<file path="config.mk">
export PLATFORM = asap7
export DESIGN_NAME = blake_round_counter
export DESIGN_NICKNAME = d
export VERILOG_FILES = /design/src/rtl/blake_round_counter.sv
export SDC_FILE = /design/constraint.sdc
export NUM_CORES = 1
export LEC_CHECK = 0
export BUFFER_PORTS_ARGS = -buffer_cell BUFx3_ASAP7_75t_R
export CAP_MARGIN = 0
export CELL_PAD_IN_SITES_DETAIL_PLACEMENT = 0
export CELL_PAD_IN_SITES_GLOBAL_PLACEMENT = 1
export CORE_ASPECT_RATIO = 0.8
export CORE_UTILIZATION = 40
export CORNER = TC
export CTS_BUF_LIST = BUFx16f_ASAP7_75t_R
export DETAILED_ROUTE_END_ITERATION = 8
export PLACE_DENSITY_LB_ADDON = 0.1
export SYNTH_ARGS = -nofsm -noshare
export SYNTH_HDL_FRONTEND = slang
export SYNTH_SLANG_ARGS = --single-unit
export TNS_END_PERCENT = 100
</file>
<file path="constraint.sdc">
# times in ps, capacitances in fF
create_clock -name clk -period 765 [get_ports clk]
set_clock_uncertainty 20 [all_clocks]
set_input_delay 38.25 -clock clk [delete_from_list [all_inputs] [get_ports clk]]
set_output_delay 38.25 -clock clk [all_outputs]
set_load 1 [all_outputs]
</file>
<file path="src/rtl/blake_round_counter.sv">
// Round/step sequencer for the single-G BLAKE-512 core: G-step, round, sigma row and phase.
// Optional BLAKE_STALL_EN adds a stall input that freezes every counter and masks the pulses.
module blake_round_counter #(
   parameter int NUM_ROUNDS = 16,
   parameter int G_LAT      = 2
) (
   input  logic       clk,
   input  logic       rstb,
   input  logic       init_round,
   input  logic       round_ing,
`ifdef BLAKE_STALL_EN
   input  logic       stall,
`endif
   output logic [2:0] g_idx,
   output logic       diag,
   output logic [3:0] round_idx,
   output logic [3:0] sigma_row,
   output logic [2:0] sub_cnt,
   output logic       g_start,
   output logic       g_last,
   output logic       count_done
);

   localparam logic [2:0] SUB_LAST   = 3'(G_LAT - 1);
   localparam logic [3:0] ROUND_LAST = 4'(NUM_ROUNDS - 1);

   logic [2:0] sub_cnt_reg, sub_cnt_next;
   logic [2:0] g_idx_reg, g_idx_next;
   logic [3:0] round_idx_reg, round_idx_next;
   logic [3:0] sigma_row_reg, sigma_row_next;
   logic       stall_int;
   logic       advance;
   logic       sub_wrap;
   logic       step_wrap;
   logic       round_wrap;

`ifdef BLAKE_STALL_EN
   assign stall_int = stall;
`else
   assign stall_int = 1'b0;
`endif

   assign advance    = round_ing && !stall_int;
   assign sub_wrap   = (sub_cnt_reg == SUB_LAST);
   assign step_wrap  = sub_wrap && (g_idx_reg == 3'd7);
   assign round_wrap = step_wrap && (round_idx_reg == ROUND_LAST);

   always_comb begin
      sub_cnt_next   = sub_cnt_reg;
      g_idx_next     = g_idx_reg;
      round_idx_next = round_idx_reg;
      sigma_row_next = sigma_row_reg;
      if (init_round) begin
         sub_cnt_next   = 3'd0;
         g_idx_next     = 3'd0;
         round_idx_next = 4'd0;
         sigma_row_next = 4'd0;
      end else if (advance) begin
         if (sub_wrap) begin
            sub_cnt_next = 3'd0;
            g_idx_next   = g_idx_reg + 3'd1;
         end else begin
            sub_cnt_next = sub_cnt_reg + 3'd1;
         end
         // sigma row tracks round_idx mod 10 with a compare instead of a divider
         if (round_wrap) begin
            round_idx_next = 4'd0;
            sigma_row_next = 4'd0;
         end else if (step_wrap) begin
            round_idx_next = round_idx_reg + 4'd1;
            sigma_row_next = (sigma_row_reg == 4'd9) ? 4'd0 : sigma_row_reg + 4'd1;
         end
      end
   end

   always_ff @(posedge clk or negedge rstb) begin
      if (!rstb) begin
         sub_cnt_reg   <= 3'd0;
         g_idx_reg     <= 3'd0;
         round_idx_reg <= 4'd0;
         sigma_row_reg <= 4'd0;
      end else begin
         sub_cnt_reg   <= sub_cnt_next;
         g_idx_reg     <= g_idx_next;
         round_idx_reg <= round_idx_next;
         sigma_row_reg <= sigma_row_next;
      end
   end

   assign g_idx      = g_idx_reg;
   assign round_idx  = round_idx_reg;
   assign sigma_row  = sigma_row_reg;
   assign sub_cnt    = sub_cnt_reg;
   assign diag       = g_idx_reg[2];
   assign g_start    = advance && (sub_cnt_reg == 3'd0);
   assign g_last     = advance && sub_wrap;
   // combinational so the controller exits on exactly the last step
   assign count_done = advance && round_wrap;

endmodule

</file>
---- Word-level counts from Yosys, hierarchy flattened ----
Cells that the tools add are included.
cells by class
  add/subtract/negate cells ............... 4
  eq/ne operators ......................... 4
  $lt $le $gt $ge ......................... 0
  multiply operators ...................... 0
  bitwise gates (word level) .............. 0
  reduce and logical (&&, ||, !) cells .... 11
  mux-type cells .......................... 15
  divide/modulo/power cells ............... 0
  shift operators ......................... 0
operators by type and width
  kind                                                                    number
  4-bit two-way mux                                                       9
  3-bit two-way mux                                                       6
  4-bit by 1-bit adder with 4-bit output (second input constant)          2
  4-bit equality test (second input constant)                             2
  3-bit by 1-bit adder with 3-bit output (second input constant)          2
  1-bit logical AND                                                       5
  2-bit AND reduction                                                     2
  2-bit nonzero test                                                      2
  3-bit by 1-bit equality test with 1-bit output (second input constant)  1
  3-bit equality test (second input constant)                             1
  3-bit logical NOT                                                       1
  3-bit nonzero test                                                      1
word-level totals
  input port bits ......................... 4
  bits in latches ......................... 0
  output and inout bits ................... 18
  ROM bits ................................ 0
  RAM bits ................................ 0
  memories kept ........................... 0
  word-level logic and storage cells ...... 38
  register bits ........................... 14

---- Logic depth before layout (Yosys ltp) ----
Gate-level depths: netlist (run 1).
  word-level depth ........................ 6
  gate-level depth with buffers ........... 6
  gate-level depth less buffers ........... 5

---- Least setup slack after synthesis (run 1) ----
OpenSTA, ideal clock, no wires.
  path type ............................... register to register
  from .................................... register g_idx_reg[1], in the netlist g_idx[1]
  to ...................................... register round_idx_reg[3], in the netlist round_idx[3]
  data required time ...................... 716.8 ps
  period minus slack after synthesis ...... 296.8 ps
  library setup time ...................... 28.2 ps
  stages on the path, launching flop included .. 7
  setup slack ............................. 468.2 ps
  buffers on the path ..................... 1
  data arrival time ....................... 248.6 ps
  cell sequence ........................... DFFASRHQNx1 OR3x1 OR5x1 BUFx6f AND2x4 OR4x1 AOI211x1
on the way
  cells in the longest elaborated chain, start to end .. 6
  elaborated cells on any way between the ends .. 8
  those cells by class .................... eq/ne: 1; mux: 3; reduce/logical: 4
RTL lines
  element                  RTL line  text
  start, declared          28        logic [2:0] g_idx_reg, g_idx_next;
  start signal, assigned   84        g_idx_reg <= g_idx_next;
  3-bit equality test (*)  45        assign step_wrap = sub_wrap && (g_idx_reg == 3'd7);
  1-bit logical AND (*)    45
  1-bit logical AND        46        assign round_wrap = step_wrap && (round_idx_reg == ROUND_LAST);
  4-bit two-way mux        66        if (round_wrap) begin
  4-bit two-way mux        58        end else if (advance) begin
  4-bit two-way mux        53        if (init_round) begin
  end signal, assigned     85        round_idx_reg <= round_idx_next;
  end, declared            29        logic [3:0] round_idx_reg, round_idx_next;
Mark *: on every way between the ends. The rest lies on a longest branch, timed or not. The select of a mux whose other input is x is not followed.
A chain may end at the register's enable or synchronous reset.

---- Worst setup path after layout (run 1) ----
  from .................................... register g_idx_reg[1], in the netlist g_idx[1]
  to ...................................... output count_done
on the way
  cells in the longest elaborated chain, start to end .. 4
RTL lines
  element              RTL line  text
  3-bit equality test  45
  1-bit logical AND    45
  1-bit logical AND    46
  1-bit logical AND    98        assign count_done = advance && round_wrap;
  end, declared        21        output logic count_done
No other way between the ends.

==> results of run 1 <==
==> worst paths after layout <==
path,from,to,slack (ps),cells past startpoint
worst max-delay path,g_idx[1],count_done,445,4
worst min-delay path,rstb,sub_cnt[2],13,3
worst max register to register,g_idx[1],round_idx[3],451,5
worst min register to register,round_idx[3],round_idx[3],50,1
max in group asynchronous,rstb,sigma_row[0],667,4
min in group clk,init_round,round_idx[3],16,3
==> power by group through the flow <==
| stage | Combinational (mW) | Sequential (mW) | Clock [mW] |
|---|---|---|---|
| after floorplan | 0.00448 | 0.0143 | 0 |
| after global placement | 0.00696 | 0.0145 | 0 |
| after detailed placement | 0.00697 | 0.0145 | 0 |
| after CTS | 0.00733 | 0.0143 | 0.0365 |
| after global routing | 0.00769 | 0.0143 | 0.0371 |
| final | 0.00729 | 0.0143 | 0.0360 |
==> cells by family after synthesis <==
kind of cell,count (synthesis),synth area share
AOI/OAI and AO/OA,12,0.1190
and+or+nand+nor,29,0.2368
xor gates and xnor gates,7,0.09649
DFF,14,0.4561
other,1,0.003759
buffers and inverters,19,0.08772
==> worst reg2reg max path, stage delays in order (launching register included) <==
cell and delay [ps]:
DFFASRHQNx1_ASAP7_75t_R 71, OR3x1_ASAP7_75t_R 35, OR5x1_ASAP7_75t_R 75, AND2x4_ASAP7_75t_R 37, OR4x1_ASAP7_75t_R 40, AOI211x1_ASAP7_75t_R 15
==> through the flow <==
| step | total power [mW] | worst slack [ps] | util |
|---|---|---|---|
| after floorplan | 0.01883 | 468.2 | - |
| after global placement | 0.02142 | 450.8 | 0.5358 |
| after detailed placement | 0.02142 | 446.2 | 0.5358 |
| after CTS | 0.05811 | 444.0 | 0.5813 |
| after global routing | 0.05913 | 439.0 | 0.5813 |
| final | 0.05758 | 445.2 | 0.5813 |
==> synth_stat cells, drive strengths merged <==
cell type  count
INV           16
DFFASRHQN     14
AND2           7
XNOR2          7
NOR2           5
OA21           5
AND3           3
AND4           3
BUF            3
NAND2          3
OR3            3
AO21           2
AOI211         2
OAI21          2
OR2            2
OR4            2
OA211          1
OR5            1
TIEHI          1
==> final cells by class <==
type,count,area [um2]
repair buffers,25,2.129
fillers,155,11.52
multi-input cells,48,5.263
inverters,16,0.7290
well taps,34,0.9914
clock buffers,3,0.9623
flip-flops and latches,14,5.307
tie cells,14,0.6124
==> layer usage <==
layer / GRT usage / up-vias / wire [um]
M6: 0 / 0 / 0
M1: - / 322 / -
M7: 0 / - / 0
M5: 0.02320 / 0 / 10
M2: 0.1065 / 439 / 89
M3: 0.08767 / 44 / 86
M4: 0.03481 / 12 / 20
==> repair_timing <==
item                                   in CTS  in global routing
setup buffers                               0                  0
endpoints found under the hold margin      15                  0
hold buffers                                4                  0
setup endpoints to repair                   0                  0
==> results.txt, run 1 <==
* Finished Layout Cells: 154
- The first global-routing pass estimated 332 um of wire.
- In this run, synthesis produced a sequential element count of 14.
* CTS sink cnt: 14
- CTS built an H-tree with a depth of 1.
- 0 antenna diodes ended up in the layout.
- Portion of total power attributed to the clock network: 0.625
- Reported max-cap violation count: 0
- Critical Path Sink Type: primary output
* Final design area excluding fillers: 15.99 um2
* Top Ports: 22
- 1st-pass router iterations: 2
* Final count of hold timing violations: 0
* DR vias: 817
- The count of final max-slew check failures is 0.
- The first routing iteration left 2 violations.
- After synthesis the cells add up to 11.64 um2.
- Vias in the first global route: 733
- Final Setup Violations: 0
* Fmax: 3127 MHz
* Status: finished clean
- In the final timing run, aggregate negative setup slack is 0 ps.
- Largest net degree at the start of global routing: 12
* Starting density of the core: 0.4229
* Number of core rows: 17
- Area overhead of the layout relative to synthesis: 37.47%
- Switching share of power: 0.2296
- Area post-placement: 14.74 um2
- Gate power share: 0.127
- The synthesized netlist contains 23 unique library cells.
- The share of total power dissipated in sequential elements is 0.248.
- The total area inside the core boundary comes to 27.51 um2.
* Setup repair after global routing missed its margin: no
- After detailed routing, the number of remaining DRC violations is 0.
- STA classifies the critical path startpoint as a register.
- Dividing total power by cell area gives a power density of 3600 mW/mm2.
- CTS Root Buffer Type: BUFx16f_ASAP7_75t_R
- CP max stage cell: OR5x1_ASAP7_75t_R
- In this design, the largest share of critical-path delay is due to simple AND/OR/NAND/NOR gates.
* Sequential share of the synthesized area: 0.4561
* Aggregate global routing overflow: 0
- Leakage dissipation: 13.60 nW
- The routed design has 207 um of wire.
- For this design the total switching power over the nets is 13.22 uW.
* GRT Util Overall: 0.05075
* Largest fanout on the critical path: 7
- The later pin in the worst-skew pair is clocked with a latency of 35 ps.
* Worst path arrival time: 262 ps
- Dividing the detail-routed via count by the number of cells gives 5.305.
* Vert. Die Dim: 6.823 um
* HPWL after DPL: 154.1 um
- Ratio of cells with drive above 1 in the final layout: 0.4417
- Counting along the longest clock path gives a buffer depth of 2.
- Critical Path, Cell by Cell: OR3x1 > OR5x1 > NOR2x2 > BUFx3
* Internal: 44.35 uW
- The min-delay analysis places its worst path in the category primary input to asynchronous set/reset pin.
- Type of the worst setup path: register to primary output
- Shortest period the worst path allows: 319.8 ps
* Period utilisation layout: 0.4181
* Post-synthesis instance total: 82
* Critical path required time: 707 ps
- Counting the buffers created by CTS gives 3.
- Gates resized during post-CTS repair numbered 0.
- Measured along the x axis, the die boundary spans 8.029 um.
- Area of the die: 54.78 um2
- Cell Count Post-Placement: 147
- Of the post-synthesis cell area, the dominant cell type holds 0.4561.
- TritonCTS built the clock tree.
* Dominant cells by area after synthesis: DFFASRHQNx1_ASAP7_75t_R 46%, XNOR2x2_ASAP7_75t_R 9.6%, INVx1_ASAP7_75t_R 5.3%, AND2x2_ASAP7_75t_R 4.5%, OA21x2_ASAP7_75t_R 4.4%
* Hold Slack: 12.54 ps
- Leaving out fill and tap cells, the most frequent cell in the layout is BUFx3_ASAP7_75t_R.
* Final nets: 126
- The average instance in the mapped netlist occupies 0.1419 um2.
* Count of buffer and inverter cells on the critical path: 1
- Commonest non-fill, non-tap cells in the layout: 21 x BUFx3_ASAP7_75t_R, 14 x INVx1_ASAP7_75t_R, 14 x DFFASRHQNx1_ASAP7_75t_R, 14 x TIEHIx1_ASAP7_75t_R, 7 x XNOR2x2_ASAP7_75t_R
- Peak ir drop on the vdd network: 1.533 mV
- In this design, the stage delay of the slowest critical-path cell is 75 ps.
- The congestion estimate from routability-driven global placement came to 0.4892.
* Transition time at the pin with the least slew margin: 68.83 ps
- Yosys Warn Count: 1
- Clock-pin slew was measured on the worst setup and hold paths at 8 ps.
- WL per Instance: 1.344 um
- Number of port buffers: 21
- Once detail routing completed, the nets flagged for antenna violations numbered 0.
- Max_slew headroom: 0.7849
- Biggest area consumer among synthesized cells: DFFASRHQNx1_ASAP7_75t_R
Note: power is estimated with default switching activity, not from simulation.
==> run 2: changes to the inputs <==
Settings changed: CORE_UTILIZATION 40 to 37.
Clock period 765 ps to 270 ps, I/O delays scaled along.
==> results.txt, run 2 (synthesized netlist as in run 1, its figures left out) <==
* Status: finished, violations left (was finished clean)
* Failing checks: hold timing, setup timing
* Ratio of cells with drive above 1 in the final layout: 0.5113 (was 0.4417)
* Die Span X: 8.269 um (was 8.029 um)
- The data arrival time at the worst-slack endpoint came to 283 ps (was 262 ps).
* Depth of the worst register-to-register path: 6 (was 5)
- The pin count of the biggest net entering global routing is 15 (was 12).
* Timing endpoint of the critical path: round_idx[1] (was count_done)
- Vert. Die Dim: 7.015 um (was 6.823 um)
* CORE AREA: 30.18 um2 (was 27.51 um2)
- The count of endpoints failing hold in the final timing report is 3 (was 0).
- GRT Util Overall: 0.05196 (was 0.05075)
* Hold-fix buffers, CTS: 4 (unchanged)
- HPWL after DPL: 172.8 um (was 154.1 um)
- CTS sink cnt: 14 (unchanged)
- Commonest non-fill, non-tap cells in the layout: 32 x BUFx3_ASAP7_75t_R, 14 x INVx1_ASAP7_75t_R, 14 x DFFASRHQNx1_ASAP7_75t_R, 14 x TIEHIx1_ASAP7_75t_R, 7 x XNOR2x2_ASAP7_75t_R (was 21 x BUFx3_ASAP7_75t_R, 14 x INVx1_ASAP7_75t_R, 14 x DFFASRHQNx1_ASAP7_75t_R, 14 x TIEHIx1_ASAP7_75t_R, 7 x XNOR2x2_ASAP7_75t_R)
- Fmax: 3503 MHz
- Shortest period the worst path allows: 285.4 ps
- The class of the most critical hold timing path is primary input to register (was primary input to asynchronous set/reset pin).
- Final Setup Violations: 8 (was 0)
- Crit path launch type: register (unchanged)
* Worst setup startpoint: g_idx[1] (unchanged)
* Max_slew headroom: 0.7887 (was 0.7849)
* Starting density of the core: 0.3855 (was 0.4229)
- The wire length of the first global-routing pass is 375 um (was 332 um).
* Reported max-cap violation count: 0 (unchanged)
* Largest stage delay on the critical path: 63 ps (was 75 ps)
- Number of port buffers: 21 (unchanged)
- The relative contribution of sequential cells to total power is 0.235 (was 0.248).
- Setup repair after global routing missed its margin: yes (was no)
- The source of the worst register-to-register timing path is g_idx[1] (unchanged).
- Largest fanout on the critical path: 6 (was 7)
* Final design area excluding fillers: 17.25 um2 (was 15.99 um2)
- Area post-placement: 15.85 um2 (was 14.74 um2)
- The slowest library cell on the worst path is OR5x2_ASAP7_75t_R (was OR5x1_ASAP7_75t_R).
* Gate power share: 0.138 (was 0.127)
- The DRC violations left is 0 (unchanged).
- Period utilisation layout: 1.057
* DR vias: 882 (was 817)
- The aggregate routed wire length is 229 um (was 207 um).
- Maximum root-to-sink buffer count: 2 (unchanged)
* Leakage dissipation: 16.17 nW (was 13.60 nW)
- CTS Root Buffer Type: BUFx16f_ASAP7_75t_R (unchanged)
* Clock tree from TritonCTS: built (unchanged)
- Power density normalized to cell area: 9797 mW/mm2 (was 3600 mW/mm2)
- The overall die area was 58.01 um2 (was 54.78 um2).
- The number of routed nets with antenna violations was 0 (unchanged).
- The clock-pin slew on the worst setup and hold paths came to 9 ps (was 8 ps).
- The most common cell after layout, fill and taps aside is BUFx3_ASAP7_75t_R (unchanged).
* Area overhead of the layout relative to synthesis: 48.24% (was 37.47%)
* Final Wtd Congestion: 0.4658 (was 0.4892)
* Final Core Density: 0.5715 (was 0.5813)
* Vias in the first global route: 853 (was 733)
- Post-route setup slack: -15.44 ps (was 445.2 ps)
- The net switching component of the power came to 40.85 uW (was 13.22 uW).
* Number of core rows: 18 (was 17)
* Hold Slack: -25.13 ps (was 12.54 ps)
* Type of the worst setup path: register to register (was register to primary output)
* Top Ports: 22 (unchanged)
* Critical Path, Cell by Cell: OR3x1 > OR5x2 > BUFx3 > OR2x2 > XNOR2x2 > NOR2x1 (was OR3x1 > OR5x1 > NOR2x2 > BUFx3)
- The power consumption was 169.0 uW (was 57.58 uW).
- The required time of the worst setup path came to 267 ps (was 707 ps).
- The post-route non-filler standard cell count is 169 (was 154).
- Endpoint of the worst register-to-register path: round_idx[1] (was round_idx[3])
- Flop-to-flop setup slack: -15 ps (was 451 ps)
- The final net count came to 138 (was 126).
- The clock buffer count from CTS came to 3 (unchanged).
* Internal: 128.1 uW (was 44.35 uW)
* Switching share of power: 0.2418 (was 0.2296)
* 1st-pass router iterations: 1 (was 2)
* Aggregate global routing overflow: 0 (unchanged)
- WL per Instance: 1.355 um (was 1.344 um)
- The clock network fraction of total power is 0.627 (was 0.625).
- Clock latency on the worst-skew pair: 35 ps (about the same)
- The number of vias per cell after detailed routing was 5.219 (was 5.305).
- The number of diodes added for antenna fixing was 0 (unchanged).
- The count of final max-slew check failures is 0 (unchanged).
* Post-CTS repair timing setup buffer count: 0 (unchanged)
* Cell Count Post-Placement: 161 (was 147)
- The H-tree depth reported by CTS is 1 (unchanged).
* Transition time at the pin with the least slew margin: 67.63 ps (was 68.83 ps)
* Peak ir drop on the vdd network: 2.948 mV (was 1.533 mV)
* Starting DRT DRC Count: 0 (was 2)
- Critical Path Sink Type: register (was primary output)
* Place WS: -26.03 ps (was 446.2 ps)
run 2: changes by cell type in the layout (fill, tap and decap cells not counted), sizes merged:
cell  delta
BUF     +12
INV      +1
run 2: final cells by class:
class / instances / area, um2
clock inverters: 1 / 0.05832
inverters: 16 / 0.7290
repair buffers: 37 / 3.237
clock buffers: 3 / 0.9623
multi-input cells: 48 / 5.293
tie cells: 14 / 0.6124
fillers: 169 / 12.93
flip-flops and latches: 14 / 5.307
well taps: 36 / 1.050
run 2: critical path: cells and delay by family (launching register included):
family,cells,cell delay [ps]
XOR/XNOR,1,27
AND/OR/NAND/NOR,4,130
buffers and inverters,1,28
flip-flops,1,60
run 2: layer usage:
| metal | up-vias | global-route usage | wire (um) |
|---|---|---|---|
| M7 | - | 0 | 0 |
| M6 | 0 | 0 | 0 |
| M5 | 0 | 0.01824 | 9 |
| M4 | 17 | 0.02668 | 19 |
| M3 | 43 | 0.09833 | 105 |
| M2 | 475 | 0.1129 | 94 |
| M1 | 347 | - | - |
run 2: per-stage QoR:
| step | hold WS, ps | TNS [ps] |
|---|---|---|
| after global routing | -23.50 | -86.04 |
| final | -25.13 | -59.61 |
| after detailed placement | -4.250 | -121.9 |
| after CTS | -24.57 | -48.04 |
| after floorplan | -27.66 | -86.29 |
| after global placement | -4.552 | -113.9 |
run 2: worst min path at each step:
stage / startpoint / to / slack, ps / depth (start not counted)
6_report: init_round / round_idx[3] / -25 / 2
5_1_grt: init_round / round_idx[3] / -24 / 2
4_1_cts: init_round / round_idx[3] / -25 / 2
3_5_place_dp: rstb / sub_cnt[2] / -4 / 1
3_3_place_gp: rstb / sub_cnt[2] / -5 / 1
2_1_floorplan: rstb / g_idx[0] / -28 / 0
run 2: power by group through the flow:
stage	clock, mW	sequential, mW	combinational [mW]
6_report	0.106	0.0397	0.0234
5_1_grt	0.109	0.0398	0.0246
4_1_cts	0.107	0.0397	0.0234
3_3_place_gp	0	0.0403	0.0222
2_1_floorplan	0	0.0406	0.0127
3_5_place_dp	0	0.0403	0.0222
run 2: timing repair:
action	CTS	global route
gates resized for setup	2	1
hold endpoints to repair	17	3
endpoints found under the setup margin	9	8
pin swaps	4	4
==> run 3: changes to the inputs <==
Settings changed: CTS_BUF_LIST BUFx16f_ASAP7_75t_R to unset, SLEW_MARGIN set to 30.
==> results.txt, run 3 (synthesized netlist as in run 1, its figures left out) <==
- Vias in the first global route: 883 (was 853)
- The worst hold slack across all endpoints came to 6.802 ps (was -25.13 ps).
* Finished Layout Cells: 176 (was 169)
- The total leakage power was 15.90 nW (was 16.17 nW).
* Failing checks: setup timing (was hold timing, setup timing)
* CTS Root Buffer Type: BUFx2_ASAP7_75t_R (was BUFx16f_ASAP7_75t_R)
* Final design area excluding fillers: 17.23 um2 (was 17.25 um2)
- Commonest non-fill, non-tap cells in the layout: 35 x BUFx3_ASAP7_75t_R, 14 x INVx1_ASAP7_75t_R, 14 x DFFASRHQNx1_ASAP7_75t_R, 14 x TIEHIx1_ASAP7_75t_R, 11 x BUFx2_ASAP7_75t_R (was 32 x BUFx3_ASAP7_75t_R, 14 x INVx1_ASAP7_75t_R, 14 x DFFASRHQNx1_ASAP7_75t_R, 14 x TIEHIx1_ASAP7_75t_R, 7 x XNOR2x2_ASAP7_75t_R).
* Critical Path Sink Type: primary output (was register)
- The instance area at placement was 15.85 um2 (unchanged).
* Count of buffer and inverter cells on the critical path: 2 (was 1)
* HPWL after DPL: 172.8 um (unchanged)
* Post-route setup slack: -24.35 ps (was -15.44 ps)
- The number of sinks handled by clock tree synthesis came to 14 (unchanged).
* Number of core rows: 18 (unchanged)
* Worst path arrival time: 261 ps (was 283 ps)
* Detailed-route DRC error count: 0 (unchanged)
- The number of max-cap violations was 0 (unchanged).
- Area occupied by registers: 5.307 um2 (unchanged)
- The final setup violation count was 9 (was 8).
- The DRC violation total after the first TritonRoute iteration is 0 (unchanged).
- Most prevalent standard cell on the critical path: BUFx3_ASAP7_75t_R
- The number of vias per cell after detailed routing was 5.239 (was 5.219).
- Crit path launch type: register (unchanged)
- Antenna Diode Count: 0 (unchanged)
- The achievable frequency was 3397 MHz (was 3503 MHz).
- Maximum root-to-sink buffer count: 2 (unchanged)
- Peak ir drop on the vdd network: 1.605 mV (was 2.948 mV)
- The ratio of cells with drive above 1 in the final layout came to 0.5429 (was 0.5113).
* Die Span X: 8.269 um (unchanged)
- The multi-input combinational cell area is 5.351 um2 (was 5.293 um2).
* Setup TNS: -108.8 ps (was -59.61 ps)
* CORE AREA: 30.18 um2 (unchanged)
- The number of top-level pins came to 22 (unchanged).
- The clock buffer count from CTS is 3 (unchanged).
- The first-pass iteration count of the detailed router is 1 (unchanged).
* H-tree level count: 1 (unchanged)
- The relative max-transition margin came to 0.7922 (was 0.7887).
- The clock tree from TritonCTS is built (unchanged).
* Aggregate global routing overflow: 0 (unchanged)
- Status: finished, violations left (unchanged)
- Wire length reported by the detailed router: 233 um (was 229 um)
- Max Slew Vio Count: 0 (unchanged)
- The total number of vias is 922 (was 882).
* Starting density of the core: 0.3855 (unchanged)
- WL per Instance: 1.324 um (was 1.355 um)
* Largest net degree at the start of global routing: 15 (unchanged)
* Vert. Die Dim: 7.015 um (unchanged)
- The share of the clock period used by the worst path after layout was 1.090 (was 1.057).
* Transition time at the pin with the least slew margin: 66.49 ps (was 67.63 ps)
- Clock latency on the worst-skew pair: 44 ps (was 35 ps)
- Largest fanout on the critical path: 6 (unchanged)
- Area overhead of the layout relative to synthesis: 48.12% (was 48.24%)
- Final Wtd Congestion: 0.4658 (unchanged)
* Type of the worst setup path: register to primary output (was register to register)
* Final nets: 145 (was 138)
- Cell class contributing the biggest share of worst-path delay: simple AND/OR/NAND/NOR gates (unchanged)
- The class of the most critical hold timing path is primary input to register (unchanged).
- The minimum clock period after layout is 294.4 ps (was 285.4 ps).
- Clock Pin Slew Worst Setup and Hold Paths: 29 ps (was 9 ps)
* Power density normalized to cell area: 6310 mW/mm2 (was 9797 mW/mm2)
* CP max stage cell: DFFASRHQNx1_ASAP7_75t_R (was OR5x2_ASAP7_75t_R)
* Setup repair after global routing missed its margin: yes (unchanged)
- Largest stage delay on the critical path: 66 ps (was 63 ps)
* Cell Count Post-Placement: 161 (unchanged)
* Critical path required time: 237 ps (was 267 ps)
- Place WS: -26.03 ps (unchanged)
* Critical Path, Cell by Cell: OR3x1 > OR5x2 > NOR2x2 > BUFx3 > BUFx3 (was OR3x1 > OR5x2 > BUFx3 > OR2x2 > XNOR2x2 > NOR2x1)
- The number of filler cells placed in the layout is 168 (was 169).
* Area of the die: 58.01 um2 (unchanged)
* Final count of hold timing violations: 0 (was 3)
* Most common cell after layout, fill and taps aside: BUFx3_ASAP7_75t_R (unchanged)
- Global-route wire length before repair: 378 um (was 375 um)
* ANT nets after route: 0 (unchanged)
- The number of port buffers is 21 (unchanged).
- The overall track demand over capacity in global routing was 0.05272 (was 0.05196).
[run 3: changes by cell type in the layout (fill, tap and decap cells not counted)]
cell                 before  now
BUFx8_ASAP7_75t_R         0    1
BUFx3_ASAP7_75t_R        32   35
BUFx2_ASAP7_75t_R         4   11
NOR2x1_ASAP7_75t_R        4    3
INVx2_ASAP7_75t_R         3    2
NOR2x2_ASAP7_75t_R        1    2
BUFx16f_ASAP7_75t_R       3    0
[run 3: per-layer routing]
| layer | part of all wire | wire length [um] | vias to the layer above | global-route usage |
|---|---|---|---|---|
| M5 | 0.034 | 8 | 0 | 0.01672 |
| M2 | 0.43 | 101 | 501 | 0.1154 |
| M1 | - | - | 361 | - |
| M3 | 0.45 | 105 | 42 | 0.09833 |
| M6 | 0 | 0 | 0 | 0 |
| M7 | 0 | 0 | - | 0 |
| M4 | 0.073 | 17 | 18 | 0.02956 |
[run 3: report_power, final]
part           internal, mW  switching, mW  leakage, nW
logic                0.0132         0.0115         13.4
registers            0.0375        0.00157         2.02
clock network        0.0238         0.0211        0.443
[run 3: metrics by stage]
stage	power, mW	util
after global placement	0.06252	0.5251
after detailed placement	0.06252	0.5251
after floorplan	0.05333	-
final	0.1087	0.5710
after global routing	0.1131	0.5710
after CTS	0.1098	0.5657
[run 3: final timing paths]
| kind | slack [ps] | start | end | depth (start not counted) |
|---|---|---|---|---|
| min in group asynchronous | 12 | rstb | g_idx[2] | 5 |
| max | -24 | g_idx[1] | count_done | 5 |
| min reg2reg | 48 | round_idx[3] | round_idx[3] | 1 |
| max in group asynchronous | 196 | rstb | round_idx[1] | 5 |
| max reg2reg | -20 | g_idx[1] | round_idx[1] | 6 |
| min | 7 | round_ing | sub_cnt[1] | 4 |
[run 3: area by class of cell]
class	instances	share of cell area
tie	14	0.03553
inverter	16	0.04230
clock buffer	4	0.02284
sequential	14	0.3080
tap	36	0.06091
timing repair buffer	44	0.2200
multi-input combinational	48	0.3105
[run 3: repair_timing]
item | 4_1_cts | 5_1_grt
setup buffers | 2 | 1
hold buffers | 8 | 0
pin swaps | 6 | 4
resized for setup | 2 | 2
endpoints found under the setup margin | 9 | 8
hold endpoints to repair | 23 | 0
[run 3: tightest hold or removal path: stages]
cell	delay, ps
BUFx2_ASAP7_75t_R	15
BUFx3_ASAP7_75t_R	20
AND4x1_ASAP7_75t_R	18
OA21x2_ASAP7_75t_R	22
